<file path="src/rtl/uart_key_decoder.sv">
// 8N1 UART receiver that maps game keys to one-cycle command pulses.
// Optional KEY_HOLDOFF_EN suppresses repeats of the same key code.
module uart_key_decoder #(
  parameter int CLK_FREQ       = 100_000_000,
  parameter int BAUD           = 9600,
  parameter int HOLDOFF_CYCLES = 5_000_000
) (
  input  logic       clk,
  input  logic       reset,
  input  logic       rx,
  output logic [3:0] keyboard,
  output logic       keyValid,
  output logic [7:0] rxByte,
  output logic       byteValid,
  output logic       frameErr
);

  localparam int DIV = CLK_FREQ / BAUD;
  localparam int CW  = $clog2(DIV);
  localparam logic [CW-1:0] HALF_LD = CW'(DIV / 2 - 1);
  localparam logic [CW-1:0] BIT_LD  = CW'(DIV - 1);

  if (DIV < 4 || HOLDOFF_CYCLES > 32'hFF_FFFF) begin : g_cfg_err
    $error("uart_key_decoder: DIV < 4 or HOLDOFF_CYCLES too large");
  end

  typedef enum logic [1:0] {IDLE, START, DATA, STOP} state_t;

  state_t        state_q, state_d;
  logic [CW-1:0] cnt_q, cnt_d;
  logic [2:0]    bit_q, bit_d;
  logic [7:0]    sh_q, sh_d;
  logic          meta_q, rxs_q;
  logic          tick;

  logic [3:0] key_q, key_d;
  logic       kv_q, kv_d;
  logic [7:0] byte_q, byte_d;
  logic       bv_q, bv_d;
  logic       fe_q, fe_d;
  logic       good, emit;
  logic [3:0] code;

  assign tick = (cnt_q == '0);

  function automatic logic [3:0] keymap(input logic [7:0] b);
    logic [3:0] k;
    k = 4'b0000;
    unique case (1'b1)
      b == 8'h77:              k = 4'b0001;
      b == 8'h61:              k = 4'b0010;
      b == 8'h73:              k = 4'b0011;
      b == 8'h64:              k = 4'b0100;
      b == 8'h20 || b == 8'h0D: k = 4'b1000;
      default:                 k = 4'b0000;
    endcase
    return k;
  endfunction

  always_ff @(posedge clk) begin
    if (reset) begin
      state_q <= IDLE;
      cnt_q   <= '0;
      bit_q   <= '0;
      sh_q    <= '0;
      meta_q  <= 1'b1;
      rxs_q   <= 1'b1;
    end else begin
      state_q <= state_d;
      cnt_q   <= cnt_d;
      bit_q   <= bit_d;
      sh_q    <= sh_d;
      meta_q  <= rx;
      rxs_q   <= meta_q;
    end
  end

  always_comb begin
    state_d = state_q;
    cnt_d   = tick ? cnt_q : cnt_q - CW'(1);
    bit_d   = bit_q;
    sh_d    = sh_q;
    unique case (state_q)
      IDLE: begin
        cnt_d = cnt_q;
        if (!rxs_q) begin
          state_d = START;
          cnt_d   = HALF_LD;
        end
      end
      START: if (tick) begin
        state_d = rxs_q ? IDLE : DATA;
        cnt_d   = BIT_LD;
        bit_d   = '0;
      end
      DATA: if (tick) begin
        sh_d  = {rxs_q, sh_q[7:1]};
        cnt_d = BIT_LD;
        if (bit_q == 3'd7) state_d = STOP;
        else bit_d = bit_q + 3'd1;
      end
      STOP: if (tick) state_d = IDLE;
      default: state_d = IDLE;
    endcase
  end

`ifdef KEY_HOLDOFF_EN
  logic [23:0] hold_q, hold_d;
  logic [3:0]  last_q, last_d;

  always_ff @(posedge clk) begin
    if (reset) begin
      hold_q <= '0;
      last_q <= '0;
    end else begin
      hold_q <= hold_d;
      last_q <= last_d;
    end
  end

  always_comb begin
    emit   = good && code != 4'b0000 &&
             !(hold_q != '0 && code == last_q);
    hold_d = (hold_q != '0) ? hold_q - 24'd1 : hold_q;
    last_d = last_q;
    if (emit) begin
      hold_d = 24'(HOLDOFF_CYCLES);
      last_d = code;
    end
  end
`else
  assign emit = good && code != 4'b0000;
`endif

  always_comb begin
    good   = (state_q == STOP) && tick && rxs_q;
    code   = keymap(sh_q);
    fe_d   = (state_q == STOP) && tick && !rxs_q;
    bv_d   = good;
    byte_d = good ? sh_q : byte_q;
    kv_d   = emit;
    key_d  = emit ? code : 4'b0000;
  end

  always_ff @(posedge clk) begin
    if (reset) begin
      key_q  <= '0;
      kv_q   <= 1'b0;
      byte_q <= '0;
      bv_q   <= 1'b0;
      fe_q   <= 1'b0;
    end else begin
      key_q  <= key_d;
      kv_q   <= kv_d;
      byte_q <= byte_d;
      bv_q   <= bv_d;
      fe_q   <= fe_d;
    end
  end

  assign keyboard  = key_q;
  assign keyValid  = kv_q;
  assign rxByte    = byte_q;
  assign byteValid = bv_q;
  assign frameErr  = fe_q;

endmodule

</file>
<file path="config.mk">
export PLATFORM = asap7
export DESIGN_NAME = uart_key_decoder
export DESIGN_NICKNAME = d
export VERILOG_FILES = /design/src/rtl/uart_key_decoder.sv
export SDC_FILE = /design/constraint.sdc
export NUM_CORES = 1
export LEC_CHECK = 0
export BUFFER_PORTS_ARGS = -buffer_cell BUFx4_ASAP7_75t_R
export CAP_MARGIN = 10
export CORE_ASPECT_RATIO = 1.25
export CORE_UTILIZATION = 40
export CORNER = WC
export CTS_CLUSTER_DIAMETER = 5
export DETAILED_ROUTE_END_ITERATION = 8
export GPL_ROUTABILITY_DRIVEN = 0
export SLEW_MARGIN = 20
export SYNTH_ARGS = -nofsm -noshare
export SYNTH_HDL_FRONTEND = slang
export SYNTH_SLANG_ARGS = --single-unit
</file>
<file path="constraint.sdc">
# times in ps, capacitances in fF
create_clock -name clk -period 590 [get_ports clk]
set_input_delay 118 -clock clk [delete_from_list [all_inputs] [get_ports clk]]
set_output_delay 118 -clock clk [all_outputs]
set_load 1 [all_outputs]
</file>
==> flow_metrics.tcl, run 1 <==
set metrics [dict create \
    nets 261 \
    die_x_um 10.2 \
    postLayoutCellArea_um2 35.4 \
    clock_skew_ps 10.0 \
    die_y_um 12.2 \
    power.density_nw_per_um2 7220 \
    synth_top_area_share_pct 38.3 \
    hold_path_class "register to register" \
    fin_ws_ps 78.9 \
    synthArstFlopShare_pct 0 \
    numPortBuffers 17 \
    setup_tns_ps 0 \
    clkLatencyLatePin_ps 83 \
    hold_buffers 0 \
    dpl_cell_area_um2 34.7 \
    nFillCells 409 \
    p_leak_nw 466 \
    core_area_um2 81.5 \
    die_area_um2 125 \
    clk_pin_slew_ps 60 \
    vias_per_cell 6.45 \
    final-setup-viol-count 0 \
    arrival_ps 574 \
    syn_to_final_growth_pct 5.70 \
    cts_resized 0 \
    clockBufferDepth 2 \
    rsz0062_at_grt "no" \
    track_usage_pct 5.74 \
    wire_per_inst_um 1.67 \
    synth-seq-cells 44 \
    clock_sinks 44 \
    cts_tree "built" \
    synthCells 264 \
    r2r_slack_ps 79 \
    postRouteAntennaNets 0 \
    dp.final_hpwl_um 409 \
    relSlewSlack_pct 38.4 \
    cts_root_buf "BUFx2" \
    synthTopCellsByArea "DFFHQNx1 (38%), NAND2x1 (7.3%), OA211x2 (6.6%)" \
    rows 37 \
    diodes 0 \
    drtIter0Drc 54 \
    start_util_pct 41.1 \
    synthesis.area_um2 33.5 \
    cts_setup_buffers 0 \
    grt_overflow 0 \
    ys_seq_area_share_pct 38.3 \
    slew_viol_final 0 \
    status "completed" \
    drt_pre_antenna_iters 3 \
    drive_gt1_share_pct 32.4 \
    dp.cells 325 \
    synth_top_area_cell "DFFHQNx1" \
    ys_warn_count 1 \
    syn_avg_cell_area_um2 0.127 \
    pre_cts_ws_ps 85.6 \
    crit_fanout 16 \
    num_io_pins 18 \
    syn_nets 267 \
    grt_max_degree 26 \
    drc_errors 0 \
    grt_first_pass_wirelength_um 924 \
    numCtsBuffers 5 \
    period_share_pct 86.6 \
    max_freq_mhz 1960 \
    ys_types 34 \
    synth_flop_cell "DFFHQNx1" \
    crit_path_end_kind "register" \
    postRouteWirelength_um 555 \
    cp-start-kind "register" \
    htreeDepth 2 \
    num_vias 2148 \
    regArea_um2 12.8 \
    utilization_pct 43.5 \
    max_cap_violations 0 \
    worstMarginPinSlew_ps 197 \
    worstPathRequired_ps 653 \
    grt_pass1_vias 2023 \
    path_class "register to register" \
    hold_violations 0 \
    layout.cells.non_filler 333 \
    multi_input_area_um2 16.3 \
    finalCriticalPeriod_ps 511 \
    peakVddDrop_v 0.00186 \
]
-- placed cells by master, fill, tap and decap left out, types with 2 or more instances in the layout --
cell type,count
AND3x1,13
AO22x1,2
DFFHQNx1,44
OR2x2,2
BUFx2,9
AO221x1,2
AO21x1,9
AND4x1,10
XNOR2x2,3
AND5x1,2
OR4x1,5
BUFx4,17
OA21x2,11
AND4x2,6
NOR2x1,2
OR3x1,5
AND3x2,3
INVx1,34
AOI21x1,9
AND2x2,8
NAND2x1,28
OA211x2,19
OAI21x1,2
AOI221x1,3
OA22x2,2
-- cells in the mapped netlist (3+ instances only) --
library cell,count
OA21x2,11
OR4x1,5
AO21x1,9
AND3x2,3
AOI221x1,3
OR3x1,5
AND4x1,10
DFFHQNx1,44
AND4x2,6
BUFx2,26
AND3x1,13
NAND2x1,28
OA211x2,19
AOI21x1,9
AND2x2,8
INVx1,34
XNOR2x2,3
BUFx6f,4
-- final cells by class --
class / instances / share of cell area (%)
inverter: 34 / 4.20
clock buffer: 7 / 1.81
tap: 74 / 6.09
multi-input combinational: 153 / 45.9
clock inverter: 1 / 0.206
timing repair buffer: 20 / 5.52
sequential: 44 / 36.2
-- report_power, final --
group          switching, mW  internal [mW]  leakage [nW]
combinational         0.0675         0.0563           341
sequential            0.0101         0.0853           114
clock                 0.0217         0.0143          11.0
total                 0.0994          0.156           466
-- flip-flops by register name, indices dropped and copies added (netlist names), 2 cells and up --
name	flops
state_q	2
cnt_q	14
keyboard	4
bit_q	3
rxByte	8
sh_q	8
-- kinds of logic (layout without fill, tap and decap cells) --
kind of cell | count (synthesis) | count (layout) | share of synthesized area [%]
AO/OA/AOI/OAI | 63 | 63 | 22.3
AND/OR/NAND/NOR | 86 | 86 | 24.4
buffers and inverters | 67 | 62 | 13.1
flip-flops | 44 | 44 | 38.3
XOR/XNOR | 4 | 4 | 1.91
-- metrics by stage --
| stage | total power, mW | hold WS, ps |
|---|---|---|
| floorplan | 0.215 | 67.4 |
| global placement | 0.222 | 68.0 |
| detailed placement | 0.222 | 68.4 |
| CTS | 0.256 | 61.0 |
| global route | 0.266 | 63.8 |
| finish | 0.256 | 59.3 |
-- worst max-delay path, stage by stage (launching register included) --
cell	delay, ps
DFFHQNx1	118
AND4x1	97
AND4x2	79
AND3x1	121
OA211x2	73
-- routing by layer --
metal,up-vias,wire [um],global-route usage (%)
M7,-,0,0
M6,0,0,0
M5,0,8,1.28
M4,10,29,1.71
M3,66,301,12.8
M2,1187,216,11.9
M1,885,-,-
-- worst paths after layout --
check                           startpoint         to  depth (start not counted)
worst max register to register    cnt_q[0]  rxByte[4]                          4
worst min-delay path                meta_q      rxs_q                          1
worst min register to register      meta_q      rxs_q                          1
worst max-delay path              cnt_q[0]  rxByte[4]                          4
Note: power is estimated with default switching activity, not from simulation.
==> run 2, diff against run 1 <==
--- a/config.mk
+++ b/config.mk
@@ -7,7 +7,7 @@
 export LEC_CHECK = 0
 export BUFFER_PORTS_ARGS = -buffer_cell BUFx4_ASAP7_75t_R
 export CAP_MARGIN = 10
-export CORE_ASPECT_RATIO = 1.25
+export CORE_ASPECT_RATIO = 1.2
 export CORE_UTILIZATION = 40
 export CORNER = WC
 export CTS_CLUSTER_DIAMETER = 5
==> run 2 against run 1 <==
Wire length grew 0.18%. Fmax shrank 1.6%. Critical endpoint unchanged. Design area shrank 0.74%. Highest routed layer unchanged. Critical path type unchanged. Critical path depth is the same. Global-route usage is essentially flat. Core utilization is essentially flat. Die area is essentially flat. Non-clock buffer count is the same. Flip-flop and latch count is the same. Clock-buffer cell count shrank 2. Hold slack gained 8.3 ps.
==> flow_metrics.tcl, run 2 (synthesis gave the netlist of run 1 again) <==
set metrics [dict create \
    wl_m3_um 297 \
    relSlewSlack_pct 38.4 \
    htreeDepth 2 \
    wl_m2_um 223 \
    numPortBuffers 17 \
    core_area_um2 80.8 \
    worstMarginPinSlew_ps 197 \
    postRouteAntennaNets 0 \
    finalCriticalPeriod_ps 520 \
    final-setup-viol-count 0 \
    layout.cells.non_filler 330 \
    nFillCells 430 \
    hold_buffers 0 \
    layout_commonest_cell "DFFHQNx1" \
    start_util_pct 41.5 \
    syn_to_final_growth_pct 4.92 \
    path_class "register to register" \
    rows 36 \
    largest_register "cnt_q" \
    grt_first_pass_wirelength_um 950 \
    clk_pin_slew_ps 65 \
    crit_path_end_kind "register" \
    status "completed" \
    largest_register_ff_count 14 \
    grt_overflow 0 \
    track_usage_pct 5.74 \
    grt_max_degree 17 \
    dp.final_hpwl_um 407 \
    r2r_slack_ps 70 \
    worstPathRequired_ps 650 \
    max_cap_violations 0 \
    regArea_um2 12.8 \
    slew_viol_final 0 \
    route.m4.wl_um 25 \
    worstHoldStart "meta_q" \
    clock_skew_ps 8.92 \
    drive_gt1_share_pct 32.2 \
    cts_resized 0 \
    clockBufferDepth 2 \
    rsz0062_at_grt "no" \
    holdPathStages 1 \
    cp-start-kind "register" \
    nets 261 \
    critPathLaunch "cnt_q[0]" \
    cts_setup_buffers 0 \
    hold_violations 0 \
    period_share_pct 88.1 \
    max_freq_mhz 1920 \
    drtIter0Drc 99 \
    diodes 0 \
    hold_path_class "register to register" \
    numCtsBuffers 5 \
    die_x_um 10.4 \
    final_cell_mix "DFFHQNx1 (44), INVx1 (34), NAND2x1 (28)" \
    crit_fanout 16 \
    num_vias 2121 \
    postRouteWirelength_um 556 \
    min_to "rxs_q" \
    arrival_ps 580 \
    drc_errors 0 \
    die_y_um 12.0 \
    rr_worst_depth 4 \
    r2r_end "rxByte[4]" \
    cts_root_buf "BUFx2" \
    drt_pre_antenna_iters 4 \
    dp.cells 323 \
    cts_tree "built" \
    power.density_nw_per_um2 7120 \
    wire_per_inst_um 1.68 \
    clock_sinks 44 \
    grt_pass1_vias 2022 \
    vias_per_cell 6.43 \
    peakVddDrop_v 0.00208 \
    clkLatencyLatePin_ps 83 \
    num_io_pins 18 \
    p_leak_nw 462 \
    setup_tns_ps 0 \
    multi_input_area_um2 16.3 \
    die_area_um2 125 \
    rr_startpoint "cnt_q[0]" \
]
run 2: cell type report:
type,count,area share [%]
multi-input cells,153,46.3
flip-flops and latches,44,36.5
well taps,72,5.97
repair buffers,20,5.56
inverters,34,4.23
clock buffers,5,1.04
clock inverters,2,0.415
run 2: worst max-delay path by stage:
stage                            to  slack, ps
after floorplan           rxByte[7]        133
final                     rxByte[4]         70
after detailed placement  rxByte[1]         81
after CTS                 rxByte[1]         74
after global placement    rxByte[5]         93
after global routing      rxByte[4]         51
run 2: critical path: stages (launching register included):
cell and delay (ps):
DFFHQNx1 120, AND4x1 99, AND4x2 80, AND3x1 121
OA211x2 73
run 2: metal layers:
| metal | vias to the layer above | track usage [%] | share of wire [%] |
|---|---|---|---|
| M5 | 0 | 1.38 | 1.8 |
| M3 | 67 | 12.3 | 53 |
| M7 | - | 0 | 0 |
| M1 | 884 | - | - |
| M4 | 14 | 1.41 | 4.5 |
| M2 | 1156 | 12.5 | 40 |
| M6 | 0 | 0 | 0 |
run 2: report_power, final:
part / internal, mW / leakage (nW) / total [mW] / switching [mW]
Combinational: 0.0563 / 341 / 0.124 / 0.0673
Sequential: 0.0853 / 114 / 0.0956 / 0.0102
Clock: 0.00807 / 6.84 / 0.0306 / 0.0225
run 2: metrics by stage:
stage	hold slack [ps]	util [%]	worst slack [ps]	total power [mW]	area (um^2)
global route	65.5	43.5	51.1	0.260	35.2
CTS	68.3	43.5	73.7	0.250	35.2
floorplan	67.4	-	133	0.215	33.5
detailed placement	69.6	42.9	81.2	0.222	34.6
global placement	68.3	42.9	92.5	0.222	34.6
finish	67.6	43.5	70.5	0.250	35.2
==> run 3, diff against run 2 <==
--- a/config.mk
+++ b/config.mk
@@ -10,9 +10,11 @@
 export CORE_ASPECT_RATIO = 1.2
 export CORE_UTILIZATION = 40
 export CORNER = WC
-export CTS_CLUSTER_DIAMETER = 5
+export CTS_BUF_LIST = BUFx2_ASAP7_75t_R
+export CTS_CLUSTER_DIAMETER = 30
 export DETAILED_ROUTE_END_ITERATION = 8
 export GPL_ROUTABILITY_DRIVEN = 0
+export PLACE_DENSITY_LB_ADDON = 0.08
 export SLEW_MARGIN = 20
 export SYNTH_ARGS = -nofsm -noshare
 export SYNTH_HDL_FRONTEND = slang
==> run 3 against run 2 <==
Sequential power about the same. Worst setup slack improved by 4.8 ps. Highest routed layer unchanged. Register-to-register slack improved by 5 ps. Global-route usage rose by 0.20 points. Wire length is 4.5% higher. Clock power increased by 2%.
==> flow_metrics.tcl, run 3 (synthesis gave the netlist of run 1 again) <==
set metrics [dict create \
    slew_viol_final 0 \
    final-setup-viol-count 0 \
    hold_buffers 0 \
    track_usage_pct 5.93 \
    postRouteAntennaNets 0 \
    seqPwrFrac_pct 38.1 \
    vias_per_cell 6.44 \
    p_comb_share_pct 49.4 \
    numPortBuffers 17 \
    clock_sinks 44 \
    clock_skew_ps 9.45 \
    status "completed" \
    postRouteWirelength_um 581 \
    die_x_um 10.4 \
    drt_pre_antenna_iters 4 \
    layout.cells.non_filler 330 \
    crit_path_end_kind "register" \
    arrival_ps 577 \
    rr_worst_depth 4 \
    setup_tns_ps 0 \
    max_freq_mhz 1940 \
    switching_share_pct 40.0 \
    finalCriticalPeriod_ps 515 \
    drc_errors 0 \
    core_area_um2 80.8 \
    grt_pass1_vias 1989 \
    worstHoldStart "reset" \
    largest_register "cnt_q" \
    numCtsBuffers 5 \
    hold_path_class "primary input to register" \
    cts_root_buf "BUFx2" \
    postLayoutCellArea_um2 35.2 \
    dp.final_hpwl_um 428 \
    holdPathStages 2 \
    cts_tree "built" \
    period_share_pct 87.2 \
    num_vias 2126 \
    start_util_pct 41.5 \
    hold_violations 0 \
    htreeDepth 2 \
    layout_commonest_cell "DFFHQNx1" \
    wire_per_inst_um 1.76 \
    clockBufferDepth 2 \
    cell_internal_pwr_mw 0.150 \
    rows 36 \
    num_io_pins 18 \
    worstMarginPinSlew_ps 198 \
    rr_startpoint "cnt_q[0]" \
    path_class "register to register" \
    relSlewSlack_pct 38.1 \
    rsz0062_at_grt "no" \
    dpl_cell_area_um2 34.6 \
    drtIter0Drc 69 \
    drive_gt1_share_pct 32.2 \
    die_area_um2 125 \
    power.density_nw_per_um2 7120 \
    grt_max_degree 17 \
    diodes 0 \
    crit_fanout 16 \
    power.switching_mw 0.100 \
    cp-start-kind "register" \
    grt_first_pass_wirelength_um 962 \
    critPathLaunch "cnt_q[0]" \
    worstPathRequired_ps 652 \
    max_cap_violations 0 \
    syn_to_final_growth_pct 4.92 \
    cts_setup_buffers 0 \
    grt_overflow 0 \
    cts_resized 0 \
    largest_register_ff_count 14 \
    clk_pin_slew_ps 67 \
    clkLatencyLatePin_ps 84 \
    die_y_um 12.0 \
    final_cell_mix "DFFHQNx1 (44), INVx1 (34), NAND2x1 (28)" \
    dp.cells 323 \
    pwr-share-clk_pct 12.4 \
    peakVddDrop_v 0.00191 \
    nets 261 \
    p_leak_nw 462 \
]
## run 3: per-layer routing
layer,vias to the layer above,GRT usage (%),wire [um]
M1,884,-,-
M2,1158,12.8,229
M3,69,12.7,310
M4,15,1.47,28
M5,0,1.61,12
M6,0,0,0
M7,-,0,0
## run 3: area by class of cell
type / count / area, um^2
clock buffers: 5 / 0.365
multi-input cells: 153 / 16.3
fillers: 427 / 45.7
clock inverters: 2 / 0.146
flip-flops and latches: 44 / 12.8
well taps: 72 / 2.10
inverters: 34 / 1.49
repair buffers: 20 / 1.95
## run 3: worst paths after layout
| kind | end | slack [ps] |
|---|---|---|
| setup / recovery | rxByte[4] | 75 |
| hold reg to reg | rxs_q | 68 |
| setup reg to reg | rxByte[4] | 75 |
| hold / removal | cnt_q[8] | 67 |
## run 3: power groups by stage
stage / clock, mW / combinational (mW) / sequential, mW
after global routing: 0.0338 / 0.130 / 0.0965
after global placement: 0 / 0.124 / 0.0988
final: 0.0311 / 0.124 / 0.0955
after floorplan: 0 / 0.117 / 0.0976
after detailed placement: 0 / 0.123 / 0.0987
after CTS: 0.0316 / 0.124 / 0.0956
## run 3: per-stage QoR
| stage | worst slack [ps] | hold WS (ps) | utilization, % | power, mW |
|---|---|---|---|---|
| final | 75.3 | 66.5 | 43.5 | 0.250 |
| after global routing | 55.4 | 62.5 | 43.5 | 0.260 |
| after floorplan | 133 | 67.4 | - | 0.215 |
| after detailed placement | 85.0 | 68.6 | 42.9 | 0.222 |
| after global placement | 89.1 | 67.6 | 42.9 | 0.223 |
| after CTS | 77.1 | 68.5 | 43.5 | 0.251 |
## run 3: critical path: stages (launching register included)
cell and delay (ps):
DFFHQNx1 119, AND4x1 97, AND4x2 79, AND3x1 121, OA211x2 73
